**config.mk**
```make
export PLATFORM = ihp-sg13g2
export DESIGN_NAME = mux_console
export DESIGN_NICKNAME = d
export VERILOG_FILES = /design/src/rtl/mux_console.sv
export SDC_FILE = /design/constraint.sdc
export NUM_CORES = 1
export LEC_CHECK = 0
export BUFFER_PORTS_ARGS = -buffer_cell sg13g2_buf_2
export CAP_MARGIN = 40
export CORE_ASPECT_RATIO = 1.75
export CORE_MARGIN = 22
export CORE_UTILIZATION = 44
export CTS_CLUSTER_SIZE = 5
export DETAILED_ROUTE_END_ITERATION = 16
export PLACE_DENSITY_LB_ADDON = 0.2
export SKIP_CTS_REPAIR_TIMING = 1
export SLEW_MARGIN = 20
export SYNTH_ARGS = -nofsm -noshare
export SYNTH_HDL_FRONTEND = slang
export SYNTH_SLANG_ARGS = --single-unit
export TNS_END_PERCENT = 20
```
**constraint.sdc**
```tcl
create_clock -name clock -period 1.3 [get_ports clock]
set_input_delay 0.065 -clock clock [delete_from_list [all_inputs] [get_ports clock]]
set_output_delay 0.065 -clock clock [all_outputs]
set_load 0.01 [all_outputs]
```
**src/rtl/mux_console.sv**
```systemverilog
// mux_console: memory-mapped 8N1 serial console on the CPU system bus.
//   Two byte addresses starting at BASE_ADDR:
//     BASE+0  read STATUS {3'b0, fe, ovr, txIdle, txNotFull, rxReady};
//             write bit3 clears ovr, bit4 clears fe
//     BASE+1  read RX holding byte (readEnBus clears rxReady);
//             write pushes a byte into the TX FIFO
// Ports:
//   clock, reset            system clock, synchronous active-high reset
//   addressBus, dataOutBus  CPU address and write data
//   writeEnBus, readEnBus   CPU write strobe / read-sample strobe
//   dataInBus, selected     read data (zero when not decoded), decode hit
//   txd, rxd                serial out (idle high), serial in (asynchronous)
module mux_console #(
    parameter logic [15:0] BASE_ADDR    = 16'hF200,
    parameter int unsigned CLKS_PER_BIT = 16,
    parameter int unsigned TX_DEPTH     = 4
) (
    input  logic        clock,
    input  logic        reset,
    input  logic [15:0] addressBus,
    input  logic [7:0]  dataOutBus,
    input  logic        writeEnBus,
    input  logic        readEnBus,
    output logic [7:0]  dataInBus,
    output logic        selected,
    output logic        txd,
    input  logic        rxd
);
    localparam int unsigned PW = $clog2(TX_DEPTH);
    localparam int unsigned CW = $clog2(TX_DEPTH) + 1;
    localparam int unsigned TW = $clog2(CLKS_PER_BIT);
    localparam logic [TW-1:0] T_LAST  = TW'(CLKS_PER_BIT - 1);
    localparam logic [TW-1:0] T_HALF  = TW'(CLKS_PER_BIT / 2 - 1);
    localparam logic [CW-1:0] DEPTH_C = CW'(TX_DEPTH);

    typedef enum logic [1:0] {S_IDLE, S_START, S_DATA, S_STOP} state_t;

    // ---------------- address decode ----------------
    logic sel_stat, sel_data;
    assign sel_stat = (addressBus == BASE_ADDR);
    assign sel_data = (addressBus == BASE_ADDR + 16'd1);
    assign selected = sel_stat | sel_data;

    // ---------------- TX FIFO ----------------
    logic [7:0]    fifo_q [TX_DEPTH];
    logic [PW-1:0] wr_ptr_q, rd_ptr_q;
    logic [CW-1:0] count_q;
    logic          tx_pop, push_ok, fifo_nonempty;

    assign fifo_nonempty = (count_q != '0);
    // A full FIFO still accepts a push when the shifter pops in the same cycle.
    assign push_ok = writeEnBus && sel_data && ((count_q < DEPTH_C) || tx_pop);

    always_ff @(posedge clock) begin
        if (reset) begin
            wr_ptr_q <= '0;
            rd_ptr_q <= '0;
            count_q  <= '0;
        end else begin
            if (push_ok) wr_ptr_q <= wr_ptr_q + PW'(1);
            if (tx_pop)  rd_ptr_q <= rd_ptr_q + PW'(1);
            case ({push_ok, tx_pop})
                2'b10:   count_q <= count_q + CW'(1);
                2'b01:   count_q <= count_q - CW'(1);
                default: ;
            endcase
        end
    end

    always_ff @(posedge clock) begin
        if (push_ok) fifo_q[wr_ptr_q] <= dataOutBus;
    end

    // ---------------- TX FSM ----------------
    state_t        tx_state_q, tx_state_d;
    logic [TW-1:0] tx_tmr_q, tx_tmr_d;
    logic [2:0]    tx_bit_q, tx_bit_d;
    logic [7:0]    tx_shift_q, tx_shift_d;

    always_ff @(posedge clock) begin
        if (reset) begin
            tx_state_q <= S_IDLE;
            tx_tmr_q   <= '0;
            tx_bit_q   <= '0;
            tx_shift_q <= '0;
        end else begin
            tx_state_q <= tx_state_d;
            tx_tmr_q   <= tx_tmr_d;
            tx_bit_q   <= tx_bit_d;
            tx_shift_q <= tx_shift_d;
        end
    end

    always_comb begin
        tx_state_d = tx_state_q;
        tx_tmr_d   = tx_tmr_q;
        tx_bit_d   = tx_bit_q;
        tx_shift_d = tx_shift_q;
        tx_pop     = 1'b0;
        case (tx_state_q)
            S_IDLE: begin
                if (fifo_nonempty) begin
                    tx_pop     = 1'b1;
                    tx_shift_d = fifo_q[rd_ptr_q];
                    tx_tmr_d   = '0;
                    tx_state_d = S_START;
                end
            end
            S_START: begin
                if (tx_tmr_q == T_LAST) begin
                    tx_tmr_d   = '0;
                    tx_bit_d   = '0;
                    tx_state_d = S_DATA;
                end else begin
                    tx_tmr_d = tx_tmr_q + TW'(1);
                end
            end
            S_DATA: begin
                if (tx_tmr_q == T_LAST) begin
                    tx_tmr_d   = '0;
                    tx_shift_d = {1'b0, tx_shift_q[7:1]};
                    if (tx_bit_q == 3'd7) tx_state_d = S_STOP;
                    else                  tx_bit_d   = tx_bit_q + 3'd1;
                end else begin
                    tx_tmr_d = tx_tmr_q + TW'(1);
                end
            end
            default: begin // S_STOP
                if (tx_tmr_q == T_LAST) begin
                    tx_tmr_d = '0;
                    // Chain straight into the next start bit so frames are gapless.
                    if (fifo_nonempty) begin
                        tx_pop     = 1'b1;
                        tx_shift_d = fifo_q[rd_ptr_q];
                        tx_state_d = S_START;
                    end else begin
                        tx_state_d = S_IDLE;
                    end
                end else begin
                    tx_tmr_d = tx_tmr_q + TW'(1);
                end
            end
        endcase
    end

    always_comb begin
        case (tx_state_q)
            S_START: txd = 1'b0;
            S_DATA:  txd = tx_shift_q[0];
            default: txd = 1'b1;
        endcase
    end

    // ---------------- RX synchroniser ----------------
    // s1/s2 form the synchroniser; s3 is s2 delayed, used only for edge detect.
    logic rx_s1_q, rx_s2_q, rx_s3_q;

    always_ff @(posedge clock) begin
        if (reset) begin
            rx_s1_q <= 1'b1;
            rx_s2_q <= 1'b1;
            rx_s3_q <= 1'b1;
        end else begin
            rx_s1_q <= rxd;
            rx_s2_q <= rx_s1_q;
            rx_s3_q <= rx_s2_q;
        end
    end

    // ---------------- RX FSM ----------------
    state_t        rx_state_q, rx_state_d;
    logic [TW-1:0] rx_tmr_q, rx_tmr_d;
    logic [2:0]    rx_bit_q, rx_bit_d;
    logic [7:0]    rx_shift_q, rx_shift_d;
    logic          rx_stop_sample;

    always_ff @(posedge clock) begin
        if (reset) begin
            rx_state_q <= S_IDLE;
            rx_tmr_q   <= '0;
            rx_bit_q   <= '0;
            rx_shift_q <= '0;
        end else begin
            rx_state_q <= rx_state_d;
            rx_tmr_q   <= rx_tmr_d;
            rx_bit_q   <= rx_bit_d;
            rx_shift_q <= rx_shift_d;
        end
    end

    always_comb begin
        rx_state_d     = rx_state_q;
        rx_tmr_d       = rx_tmr_q;
        rx_bit_d       = rx_bit_q;
        rx_shift_d     = rx_shift_q;
        rx_stop_sample = 1'b0;
        case (rx_state_q)
            S_IDLE: begin
                if (rx_s3_q && !rx_s2_q) begin
                    rx_tmr_d   = '0;
                    rx_state_d = S_START;
                end
            end
            S_START: begin
                // Mid start bit: the timer restarts here so later samples land mid-bit.
                if (rx_tmr_q == T_HALF) begin
                    rx_tmr_d   = '0;
                    rx_bit_d   = '0;
                    rx_state_d = rx_s2_q ? S_IDLE : S_DATA;
                end else begin
                    rx_tmr_d = rx_tmr_q + TW'(1);
                end
            end
            S_DATA: begin
                if (rx_tmr_q == T_LAST) begin
                    rx_tmr_d   = '0;
                    rx_shift_d = {rx_s2_q, rx_shift_q[7:1]};
                    if (rx_bit_q == 3'd7) rx_state_d = S_STOP;
                    else                  rx_bit_d   = rx_bit_q + 3'd1;
                end else begin
                    rx_tmr_d = rx_tmr_q + TW'(1);
                end
            end
            default: begin // S_STOP
                if (rx_tmr_q == T_LAST) begin
                    rx_tmr_d       = '0;
                    rx_stop_sample = 1'b1;
                    rx_state_d     = S_IDLE;
                end else begin
                    rx_tmr_d = rx_tmr_q + TW'(1);
                end
            end
        endcase
    end

    // ---------------- RX holding and status flags ----------------
    logic [7:0] rx_hold_q;
    logic       rx_ready_q, ovr_q, fe_q;
    logic       rd_clear, rx_load, stat_wr;

    assign rd_clear = readEnBus && sel_data;
    assign stat_wr  = writeEnBus && sel_stat;
    // A read consuming the old byte in the same cycle frees the holding register.
    assign rx_load  = rx_stop_sample && rx_s2_q && (!rx_ready_q || rd_clear);

    always_ff @(posedge clock) begin
        if (reset) begin
            rx_hold_q  <= '0;
            rx_ready_q <= 1'b0;
            ovr_q      <= 1'b0;
            fe_q       <= 1'b0;
        end else begin
            if (rx_load) begin
                rx_hold_q  <= rx_shift_q;
                rx_ready_q <= 1'b1;
            end else if (rd_clear) begin
                rx_ready_q <= 1'b0;
            end
            // Clears come first so a same-cycle set wins.
            if (stat_wr && dataOutBus[3]) ovr_q <= 1'b0;
            if (stat_wr && dataOutBus[4]) fe_q  <= 1'b0;
            if (rx_stop_sample && rx_s2_q && !rx_load) ovr_q <= 1'b1;
            if (rx_stop_sample && !rx_s2_q)            fe_q  <= 1'b1;
        end
    end

    // ---------------- read mux ----------------
    logic [7:0] status;
    logic       tx_idle, tx_not_full;

    assign tx_idle     = (tx_state_q == S_IDLE) && !fifo_nonempty;
    assign tx_not_full = (count_q < DEPTH_C);
    assign status      = {3'b000, fe_q, ovr_q, tx_idle, tx_not_full, rx_ready_q};

    always_comb begin
        dataInBus = 8'h00;
        if (sel_stat)      dataInBus = status;
        else if (sel_data) dataInBus = rx_hold_q;
    end
endmodule

```
Word-level counts from Yosys, hierarchy flattened. Memories as Yosys holds them, arrays and structs flattened. A register that Yosys moved wholly into a read port is not among the register bits. Cells that the tools add are included.

Mux-type cells: 52. Equal/unequal tests: 23. Reductions and logical operators: 37. Order comparisons: 1. Divide/modulo/power cells: 0. Shift operators: 0. $add $sub $neg: 8. Multiply operators: 0. Bitwise gates (word level): 2.

Operators by type and width (count): 8-bit two-way mux (5); 16-bit == test (second input constant) (2); 2-bit two-way mux (13); 4-bit two-way mux (6); 8-bit case mux with 3 select lines (1); 2-bit != test (second input constant) (10); 3-bit two-way mux (6); 3-bit case mux with 2 select lines (3); 2-bit nonzero test (7); 1-bit two-way mux (13); 1-bit logical AND (12); 2-bit case mux with 3 select lines (2); 5-bit AND reduction (2); 3-bit by 1-bit adder with 3-bit output (second input constant) (3); 4-bit by 1-bit adder with 4-bit output (second input constant) (2); 4-bit == test (second input constant) (2); 4-bit case mux with 2 select lines (1); 4-bit AND reduction (2); 2-bit by 1-bit == test with 1-bit output (second input constant) (3); 2-bit == test (second input constant) (3); 3-bit == test (second input constant) (2); 3-bit nonzero test (2); 2-bit by 1-bit adder with 2-bit output (second input constant) (2); 4-bit by 3-bit == test with 1-bit output (second input constant) (1); other kinds (12) (18).

Input port bits: 29. Bits in latches: 0. Memories: 1. Bits in read-only memories: 0. Bits in registers: 55. Output and inout bits: 10. Word-level logic and storage cells: 142. Memory bits (writable): 32.

Memory list: fifo_q (words 4, width 8, read ports 1, clocked after Yosys merged registers in 1, write ports 1, line 45) `logic [7:0] fifo_q [TX_DEPTH];`.

Logic depth before layout (Yosys ltp). Gate-level depths: netlist (run 1).

Depth in word-level cells: 8. Gate-level depth with buffers: 8.

Least setup slack after synthesis (run 1). Ideal clock, no wire load.

Kind: input to register. Start point: input addressBus[7]. End point: register count_q[1]. Setup time: 0.124 ns. Buffers on the path: 1. Stages on the path: 7. Setup slack: 0.132 ns. Arrival: 1.044 ns. Required time: 1.176 ns. Path through: nor4_2 -> nand4_1 -> nor3_2 -> buf_8 -> nor2_2 -> or4_1 -> a21oi_2.

Cells in the longest elaborated chain, start to end: 5.

RTL lines: start: declaration (line 20) `input logic [15:0] addressBus,`; 16-bit == test * (line 41) `assign sel_data = (addressBus == BASE_ADDR + 16'd1);`; 1-bit logical AND * (2 in a row) (line 52) `assign push_ok = writeEnBus && sel_data && ((count_q < DEPTH_C) || tx_pop);`; 2-bit by 1-bit == test with 1-bit output / 2-bit == test (equally long branches) (line 62) `case ({push_ok, tx_pop})`; 3-bit case mux with 2 select lines / 2-bit nonzero test (equally long branches); end signal: assignment (line 63) `2'b10: count_q <= count_q + CW'(1);`; end signal: assignment (line 64) `2'b01: count_q <= count_q - CW'(1);`; end: declaration (line 47) `logic [CW-1:0] count_q;`.

Mark *: on every way between the ends. The rest lies on a longest branch, timed or not. A chain may end at the register's enable or synchronous reset.

Final worst setup path (run 1).
Start point: register tx_tmr_q[0]. End point: register count_q[0].

Cells in the longest elaborated chain, start to end: 7.

RTL lines: start: declaration (line 76) `logic [TW-1:0] tx_tmr_q, tx_tmr_d;`; start signal: assignment (line 88) `tx_tmr_q <= tx_tmr_d;`; 4-bit == test * (line 129) `if (tx_tmr_q == T_LAST) begin`; 1-bit two-way mux * (line 129); 1-bit case mux with 2 select lines * (line 100) `case (tx_state_q)`; 1-bit logical OR (line 52); 1-bit logical AND (line 52); 2-bit by 1-bit == test with 1-bit output / 2-bit == test (equally long branches) (line 62); 3-bit case mux with 2 select lines / 2-bit nonzero test (equally long branches).

Marks and branches as above.

==> report_table.html, run 1 <==
<table>
<tr><th>Metric</th><th>Value</th></tr>
<tr><th colspan="2">Die</th></tr>
<tr><td>Initial Utilization</td><td>44.7%</td></tr>
<tr><td>Die area</td><td>32900 um^2</td></tr>
<tr><td>Die Width</td><td>147 um</td></tr>
<tr><td>Vert. Die Dim</td><td>224 um</td></tr>
<tr><td>Placement row count</td><td>47</td></tr>
<tr><td>Number of top-level design ports</td><td>39</td></tr>
<tr><td>Well-tap cell count</td><td>0</td></tr>
<tr><td>Core Footprint</td><td>18200 um^2</td></tr>
<tr><th colspan="2">Layout</th></tr>
<tr><td>N_diodes</td><td>0</td></tr>
<tr><td>Final cell utilization of the core</td><td>56.1%</td></tr>
<tr><td>Leading cell types in the layout, fill and taps excluded</td><td>sg13g2_dfrbpq_1, sg13g2_tiehi, sg13g2_mux2_1</td></tr>
<tr><td>Footprint of the flip-flops and latches</td><td>4360 um^2</td></tr>
<tr><td>Fill cell total of the finished layout</td><td>962</td></tr>
<tr><td>Area of combinational cells with multiple inputs</td><td>3460 um^2</td></tr>
<tr><td>Share of cells above drive strength 1</td><td>13.3%</td></tr>
<tr><td>Synthesis-to-finish area growth</td><td>25.5%</td></tr>
<tr><td>Final-stage net count</td><td>632</td></tr>
<tr><th colspan="2">Clock network</th></tr>
<tr><td>Clock Pin Slew Worst Setup and Hold Paths</td><td>30 ps</td></tr>
<tr><td>Longest Clk Path Bufs</td><td>2</td></tr>
<tr><td>Root buffer selected by CTS</td><td>sg13g2_buf_8</td></tr>
<tr><td>CTS tree</td><td>built</td></tr>
<tr><td>Clock sinks</td><td>89</td></tr>
<tr><td>Clock latency at the later pin of the worst-skew pair</td><td>300 ps</td></tr>
<tr><td>Clock buffers created by TritonCTS</td><td>17</td></tr>
<tr><td>H-tree depth</td><td>4</td></tr>
<tr><th colspan="2">Worst setup path</th></tr>
<tr><td>Sort of element at the start of the critical path</td><td>flop</td></tr>
<tr><td>Worst reg-to-reg path cell count</td><td>8</td></tr>
<tr><td>Crit path kind</td><td>flop to flop</td></tr>
<tr><td>CP Data Arrival Time</td><td>1420 ps</td></tr>
<tr><td>Critical register-to-register path endpoint</td><td>count_q[0]$_SDFFE_PP0P_</td></tr>
<tr><td>Critical register-to-register path startpoint</td><td>tx_tmr_q[0]$_SDFFE_PP0P_</td></tr>
<tr><td>Register-to-register setup slack</td><td>60 ps</td></tr>
<tr><td>Maximum cell stage delay along the critical path</td><td>220 ps</td></tr>
<tr><td>Critical path endpoint category</td><td>flop</td></tr>
<tr><td>Worst endpoint required time</td><td>1480 ps</td></tr>
<tr><td>Slowest stage cell, crit path</td><td>sg13g2_dfrbpq_1</td></tr>
<tr><td>Worst-path maximum fanout</td><td>6</td></tr>
<tr><td>Series of cell instances along the critical path</td><td>and4_2 &gt; a21oi_2 &gt; buf_2 &gt; buf_1 &gt; nand2b_1 &gt; nand3b_1 &gt; nor2b_1 &gt; nor4_2</td></tr>
<tr><th colspan="2">Global route</th></tr>
<tr><td>Gr usage total</td><td>5.90%</td></tr>
<tr><td>Antenna violations before repair</td><td>0</td></tr>
<tr><td>Pin count of the biggest net entering global routing</td><td>17</td></tr>
<tr><td>Vias in the first global route</td><td>3353</td></tr>
<tr><td>Total congestion overflow</td><td>0</td></tr>
<tr><td>Wire length of the first global-routing pass</td><td>21.4 mm</td></tr>
<tr><th colspan="2">Routing</th></tr>
<tr><td>Total wire length</td><td>13.5 mm</td></tr>
<tr><td>Vias per Instance</td><td>5.50</td></tr>
<tr><td>Post-route ant nets</td><td>0</td></tr>
<tr><td>Top Layer Used</td><td>Metal4</td></tr>
<tr><td>Detailed-router iteration count before antenna repair</td><td>4</td></tr>
<tr><td>Wire length on Metal3</td><td>4.94 mm</td></tr>
<tr><td>WL Metal2</td><td>8.39 mm</td></tr>
<tr><td>DRC</td><td>0</td></tr>
<tr><td>Vias post-DR</td><td>3342</td></tr>
<tr><td>Average wire length per cell after detail routing</td><td>22.2 um</td></tr>
<tr><td>Amount of wire on Metal4 after detailed routing</td><td>182 um</td></tr>
<tr><td>Initial detailed-routing violation count</td><td>142</td></tr>
<tr><th colspan="2">Placed design</th></tr>
<tr><td>HPWL after DPL</td><td>10.3 mm</td></tr>
<tr><td>Final weighted congestion in routability-driven placement</td><td>0.529</td></tr>
<tr><td>IO buf count</td><td>38</td></tr>
<tr><th colspan="2">STA</th></tr>
<tr><td>Max Clk Rate</td><td>807 MHz</td></tr>
<tr><td>Number of max-fanout violations in the final report</td><td>1</td></tr>
<tr><td>Transition time of the tightest slew-check pin</td><td>263 ps</td></tr>
<tr><td>Headroom to the max-slew limit</td><td>89.5%</td></tr>
<tr><td>Final-report hold violation count</td><td>0</td></tr>
<tr><td>Number of pins exceeding their max-slew limit in the final report</td><td>0</td></tr>
<tr><td>Worst Clk Skew</td><td>4.12 ps</td></tr>
<tr><td>Final critical-path share of the clock period</td><td>95.3%</td></tr>
<tr><td>Fin crit period</td><td>1240 ps</td></tr>
<tr><td>Number of setup violations in the final report</td><td>0</td></tr>
<tr><th colspan="2">Worst hold path</th></tr>
<tr><td>Min-Delay Endpoint</td><td>ovr_q$_SDFFE_PP0P_</td></tr>
<tr><td>Path class of the lowest-slack min-delay path</td><td>input pin to flop</td></tr>
<tr><td>Hold path depth</td><td>5</td></tr>
<tr><td>Hold path start</td><td>writeEnBus</td></tr>
<tr><th colspan="2">Logic synthesis</th></tr>
<tr><td>Most used flip-flop cell after synthesis</td><td>sg13g2_dfrbpq_1</td></tr>
<tr><td>Synthesized area per cell</td><td>18.8 um^2</td></tr>
<tr><td>Total of flip-flops plus latches after synthesis</td><td>89</td></tr>
<tr><td>Total of warnings raised by yosys</td><td>1</td></tr>
<tr><td>Post-synth cell types</td><td>36</td></tr>
<tr><td>Seq/Total Area, Yosys</td><td>53.5%</td></tr>
<tr><td>Synth Cell Area</td><td>8150 um^2</td></tr>
<tr><td>Gate Count Post-Synth</td><td>433</td></tr>
<tr><th colspan="2">Run status</th></tr>
<tr><td>Failing checks</td><td>fanout limit</td></tr>
<tr><td>Result of the run</td><td>finished with violations</td></tr>
<tr><th colspan="2">Power and ir drop</th></tr>
<tr><td>Pleak</td><td>562 nW</td></tr>
<tr><td>Total power density per cell area</td><td>640 nW/um^2</td></tr>
<tr><td>Overall power after layout</td><td>0.00655 W</td></tr>
<tr><td>Highest ir drop seen on vdd</td><td>0.00411 V</td></tr>
<tr><th colspan="2">Job</th></tr>
<tr><td>Total of max-cap violations</td><td>0</td></tr>
</table>
==> flip-flops by register name, indices dropped and copies added (netlist names), named ones only <==
name,count
rx_s1_q,1
wr_ptr_q,2
rx_bit_q,3
rx_shift_q,8
count_q,3
tx_shift_q,8
rx_hold_q,8
tx_tmr_q,4
rx_state_q,2
rx_s2_q,1
fifo_q,32
rd_ptr_q,2
ovr_q,1
fe_q,1
rx_ready_q,1
rx_s3_q,1
tx_bit_q,3
tx_state_q,2
rx_tmr_q,4
==> routing by layer <==
metal,vias up,GRT usage (%)
Metal5,-,0
Metal4,0,0.0139
Metal3,34,7.78
Metal2,1465,16.8
Metal1,1843,-
==> synthesized netlist by cell type (all sizes together) (2+ instances only) <==
master	instances	area share [%]
o21ai	14	1.6
nor2b	26	2.9
and4	4	0.71
nor3	20	2.4
a21o	2	0.31
nand4	11	1.5
xnor2	5	0.89
nor4	4	0.80
mux4	8	3.7
a21oi	41	4.6
and3	5	0.78
nand3b	5	0.78
or2	7	0.80
nor2	40	3.6
buf	32	3.5
a22oi	2	0.27
inv	12	0.80
dfrbpq	89	53
and2	5	0.56
nand3	12	1.3
a221oi	2	0.36
nand2b	4	0.45
nand2	32	2.8
mux2	47	10
==> where the power goes <==
part	total, W	switching [W]	internal [W]
combinational	0.000133	0.0000793	0.0000535
clock	0.00271	0.000852	0.00186
sequential	0.00371	0.00000352	0.00371
total	0.00655	0.000935	0.00562
==> cells by family after synthesis <==
group           share of synthesized area (%)
simple gates                             19.8
flops                                    53.5
compound gates                           7.12
mux                                      14.2
buf+inv                                  4.27
xor+xnor                                 1.07
other cells                            0.0890
==> how the worst max path moves through the flow <==
stage	startpoint	end	slack, ps
after floorplan	addressBus[7]	count_q[1]$_SDFFE_PP0P_	130
after global placement	addressBus[7]	count_q[0]$_SDFFE_PP0P_	-30
after detailed placement	addressBus[7]	count_q[0]$_SDFFE_PP0P_	-60
after CTS	count_q[0]$_SDFFE_PP0P_	dataInBus[2]	-90
after global routing	count_q[0]$_SDFFE_PP0P_	dataInBus[2]	-8
final	tx_tmr_q[0]$_SDFFE_PP0P_	count_q[0]$_SDFFE_PP0P_	60
==> stage by stage <==
step	setup WS, ps	TNS, ps	instance area, um^2	std cells	hold WS (ps)
final	61.1	0	10200	608	132
after detailed placement	-56.8	-154	9240	571	237
after CTS	-90.7	-90.7	10000	595	-72.1
after floorplan	132	0	8790	521	170
after global placement	-29.0	-29.0	9240	571	231
after global routing	-8.33	-8.95	10200	608	136
==> layout make-up <==
type                            instances  area share [%]
Timing Repair Buffer                   95            8.95
Multi-Input combinational cell        299            33.8
Clock buffer                           17            7.32
Tie cell                               89            6.31
Inverter                               12           0.638
Clock inverter                          7           0.372
Sequential cell                        89            42.6
==> worst max-delay path, delay by kind of cell, from the launching register on <==
kind	cells	cell delay (ps)
buf+inv	2	240
simple gates	5	560
compound gates	1	90
flops	1	220
Note: power is estimated with default switching activity, not from simulation.
==> run 2: changes to the inputs <==
--- a/config.mk
+++ b/config.mk
@@ -10,6 +10,7 @@
 export CORE_ASPECT_RATIO = 1.75
 export CORE_MARGIN = 22
 export CORE_UTILIZATION = 44
+export CTS_BUF_LIST = sg13g2_buf_4
 export CTS_CLUSTER_SIZE = 5
 export DETAILED_ROUTE_END_ITERATION = 16
 export PLACE_DENSITY_LB_ADDON = 0.2
==> run 2 against run 1 <==
Against the previous run: the run still ends with fanout limit unresolved; sequential power about the same; global-route usage fell by 0.061 points; critical path type unchanged; power decreased by 25%; worst hold slack better by 4.6 ps; non-clock buffer count rose by 1; critical path depth stayed put; sequential share of layout area rose by 2.2 points; final cell count increased by 0.16%.
==> report_table.html, run 2 (synthesis results as in run 1) <==
<table>
<tr><th>Metric</th><th>Value</th></tr>
<tr><th colspan="2">STA</th></tr>
<tr><td>Transition time of the tightest slew-check pin</td><td>258 ps</td></tr>
<tr><td>Headroom to the max-slew limit</td><td>89.7%</td></tr>
<tr><td>Setup repair after global routing missed its margin</td><td>true</td></tr>
<tr><td>Worst Hold Slack</td><td>137 ps</td></tr>
<tr><td>Number of max-fanout violations in the final report</td><td>1</td></tr>
<tr><td>Final-report hold violation count</td><td>0</td></tr>
<tr><td>Fin crit period</td><td>1210 ps</td></tr>
<tr><td>Max Clk Rate</td><td>828 MHz</td></tr>
<tr><td>Number of pins exceeding their max-slew limit in the final report</td><td>0</td></tr>
<tr><td>Worst Clk Skew</td><td>7.58 ps</td></tr>
<tr><td>Number of setup violations in the final report</td><td>0</td></tr>
<tr><td>Final critical-path share of the clock period</td><td>92.9%</td></tr>
<tr><th colspan="2">Die</th></tr>
<tr><td>Vert. Die Dim</td><td>224 um</td></tr>
<tr><td>Core Footprint</td><td>18200 um^2</td></tr>
<tr><td>Number of top-level design ports</td><td>39</td></tr>
<tr><td>Well-tap cell count</td><td>0</td></tr>
<tr><td>Die Width</td><td>147 um</td></tr>
<tr><td>Placement row count</td><td>47</td></tr>
<tr><td>Die area</td><td>32900 um^2</td></tr>
<tr><td>Initial Utilization</td><td>44.7%</td></tr>
<tr><th colspan="2">Clock network</th></tr>
<tr><td>Clock Pin Slew Worst Setup and Hold Paths</td><td>50 ps</td></tr>
<tr><td>Root buffer selected by CTS</td><td>sg13g2_buf_4</td></tr>
<tr><td>CTS tree</td><td>built</td></tr>
<tr><td>Clock latency at the later pin of the worst-skew pair</td><td>300 ps</td></tr>
<tr><td>Longest Clk Path Bufs</td><td>2</td></tr>
<tr><td>Clock buffers created by TritonCTS</td><td>17</td></tr>
<tr><td>Clock sinks</td><td>89</td></tr>
<tr><td>H-tree depth</td><td>4</td></tr>
<tr><th colspan="2">Routing</th></tr>
<tr><td>Initial detailed-routing violation count</td><td>147</td></tr>
<tr><td>Detailed-router iteration count before antenna repair</td><td>5</td></tr>
<tr><td>Total wire length</td><td>13.3 mm</td></tr>
<tr><td>Vias post-DR</td><td>3384</td></tr>
<tr><td>Post-route ant nets</td><td>0</td></tr>
<tr><td>Vias per Instance</td><td>5.56</td></tr>
<tr><td>DRC</td><td>0</td></tr>
<tr><td>Average wire length per cell after detail routing</td><td>21.9 um</td></tr>
<tr><th colspan="2">Layout</th></tr>
<tr><td>Max reg flops</td><td>32</td></tr>
<tr><td>N_diodes</td><td>0</td></tr>
<tr><td>Share of cells above drive strength 1</td><td>14.0%</td></tr>
<tr><td>Leading cell types in the layout, fill and taps excluded</td><td>sg13g2_tiehi, sg13g2_dfrbpq_1, sg13g2_mux2_1</td></tr>
<tr><td>Synthesis-to-finish area growth</td><td>19.6%</td></tr>
<tr><td>Most common library cell in the layout ignoring fill and taps</td><td>sg13g2_tiehi</td></tr>
<tr><td>Final-stage net count</td><td>633</td></tr>
<tr><td>Largest register by flop count</td><td>fifo_q</td></tr>
<tr><th colspan="2">Worst setup path</th></tr>
<tr><td>Maximum cell stage delay along the critical path</td><td>220 ps</td></tr>
<tr><td>Series of cell instances along the critical path</td><td>and4_1 &gt; a21oi_2 &gt; buf_2 &gt; buf_2 &gt; nand2b_1 &gt; nand3b_1 &gt; nor2b_1 &gt; nor4_2</td></tr>
<tr><td>Critical path endpoint category</td><td>flop</td></tr>
<tr><td>Sort of element at the start of the critical path</td><td>flop</td></tr>
<tr><td>Worst endpoint required time</td><td>1480 ps</td></tr>
<tr><td>Worst-path maximum fanout</td><td>6</td></tr>
<tr><td>Cell with the most instances on the worst path</td><td>sg13g2_buf_2</td></tr>
<tr><td>Crit path kind</td><td>flop to flop</td></tr>
<tr><td>Worst reg-to-reg path cell count</td><td>8</td></tr>
<tr><td>CP Data Arrival Time</td><td>1390 ps</td></tr>
<tr><td>Slowest stage cell, crit path</td><td>sg13g2_dfrbpq_1</td></tr>
<tr><th colspan="2">Placed design</th></tr>
<tr><td>IO buf count</td><td>38</td></tr>
<tr><td>HPWL after DPL</td><td>10.3 mm</td></tr>
<tr><td>Final weighted congestion in routability-driven placement</td><td>0.529</td></tr>
<tr><th colspan="2">Global route</th></tr>
<tr><td>Vias in the first global route</td><td>3362</td></tr>
<tr><td>Wire length of the first global-routing pass</td><td>21.3 mm</td></tr>
<tr><td>Gr usage total</td><td>5.83%</td></tr>
<tr><td>Pin count of the biggest net entering global routing</td><td>17</td></tr>
<tr><td>Antenna violations before repair</td><td>0</td></tr>
<tr><td>Total congestion overflow</td><td>0</td></tr>
<tr><th colspan="2">Power and ir drop</th></tr>
<tr><td>Overall power after layout</td><td>0.00492 W</td></tr>
<tr><td>Switching power share of the total</td><td>13.9%</td></tr>
<tr><td>Pleak</td><td>574 nW</td></tr>
<tr><td>Switching Power</td><td>0.000685 W</td></tr>
<tr><td>Power share of the sequential group</td><td>75.0%</td></tr>
<tr><td>Highest ir drop seen on vdd</td><td>0.0113 V</td></tr>
<tr><td>Proportion of power drawn by combinational gates</td><td>2.7%</td></tr>
<tr><td>Total power density per cell area</td><td>505 nW/um^2</td></tr>
<tr><td>Clock network power share</td><td>22.3%</td></tr>
<tr><td>Total internal power</td><td>0.00424 W</td></tr>
<tr><th colspan="2">Worst hold path</th></tr>
<tr><td>Path class of the lowest-slack min-delay path</td><td>input pin to flop</td></tr>
<tr><td>Hold path depth</td><td>5</td></tr>
<tr><th colspan="2">Run status</th></tr>
<tr><td>Failing checks</td><td>fanout limit</td></tr>
<tr><td>Result of the run</td><td>finished with violations</td></tr>
<tr><th colspan="2">Job</th></tr>
<tr><td>Total of max-cap violations</td><td>0</td></tr>
</table>
==> run 2: final cells by class <==
cell class	count	area, um^2
Inverter	12	65.3
Sequential cell	89	4370
Clock inverter	7	38.1
Fill cell	1006	8500
Multi-Input combinational cell	299	3460
Timing Repair Buffer	96	927
Tie cell	89	646
Clock buffer	17	247
==> run 2: worst max-delay path: cells and delay by family (launching register included) <==
family,cells,cell delay (ps)
AND/OR/NAND/NOR,5,550
buffers and inverters,2,220
flip-flops,1,220
AO/OA/AOI/OAI,1,100
==> run 2: per-layer routing <==
layer / routed length (um) / up-vias / global-route usage, %
Metal3: 4850 / 61 / 7.67
Metal4: 460 / 2 / 0.237
Metal2: 8020 / 1474 / 16.5
Metal1: - / 1847 / -
Metal5: 14 / - / 0
==> run 2: through the flow <==
| step | TNS (ps) | setup WS, ps | std cells | instance area, um^2 | util (%) |
|---|---|---|---|---|---|
| after floorplan | 0 | 132 | 521 | 8790 | - |
| after global placement | -29.0 | -29.0 | 571 | 9240 | 50.6 |
| after detailed placement | -154 | -56.8 | 571 | 9240 | 50.6 |
| after CTS | -115 | -114 | 595 | 9520 | 52.2 |
| after global routing | -11.3 | -11.3 | 609 | 9750 | 53.4 |
| final | 0 | 92.4 | 609 | 9750 | 53.4 |
==> run 2: power groups by stage <==
stage	Combinational, W	Sequential [W]	Clock, W
6_report	0.000132	0.00369	0.00110
5_1_grt	0.000151	0.00369	0.00124
4_1_cts	0.000110	0.00369	0.00114
3_5_place_dp	0.000110	0.00374	0
3_3_place_gp	0.000109	0.00374	0
2_1_floorplan	0.0000599	0.00374	0
==> run 2: path summary, 6_finish.rpt <==
path         slack (ps)                      from                 endpoint
max                  90  tx_tmr_q[0]$_SDFFE_PP0P_  count_q[0]$_SDFFE_PP0P_
min                 140                writeEnBus       ovr_q$_SDFFE_PP0P_
max reg2reg          90  tx_tmr_q[0]$_SDFFE_PP0P_  count_q[0]$_SDFFE_PP0P_
min reg2reg         290        rx_s1_q$_SDFF_PP1_       rx_s2_q$_SDFF_PP1_
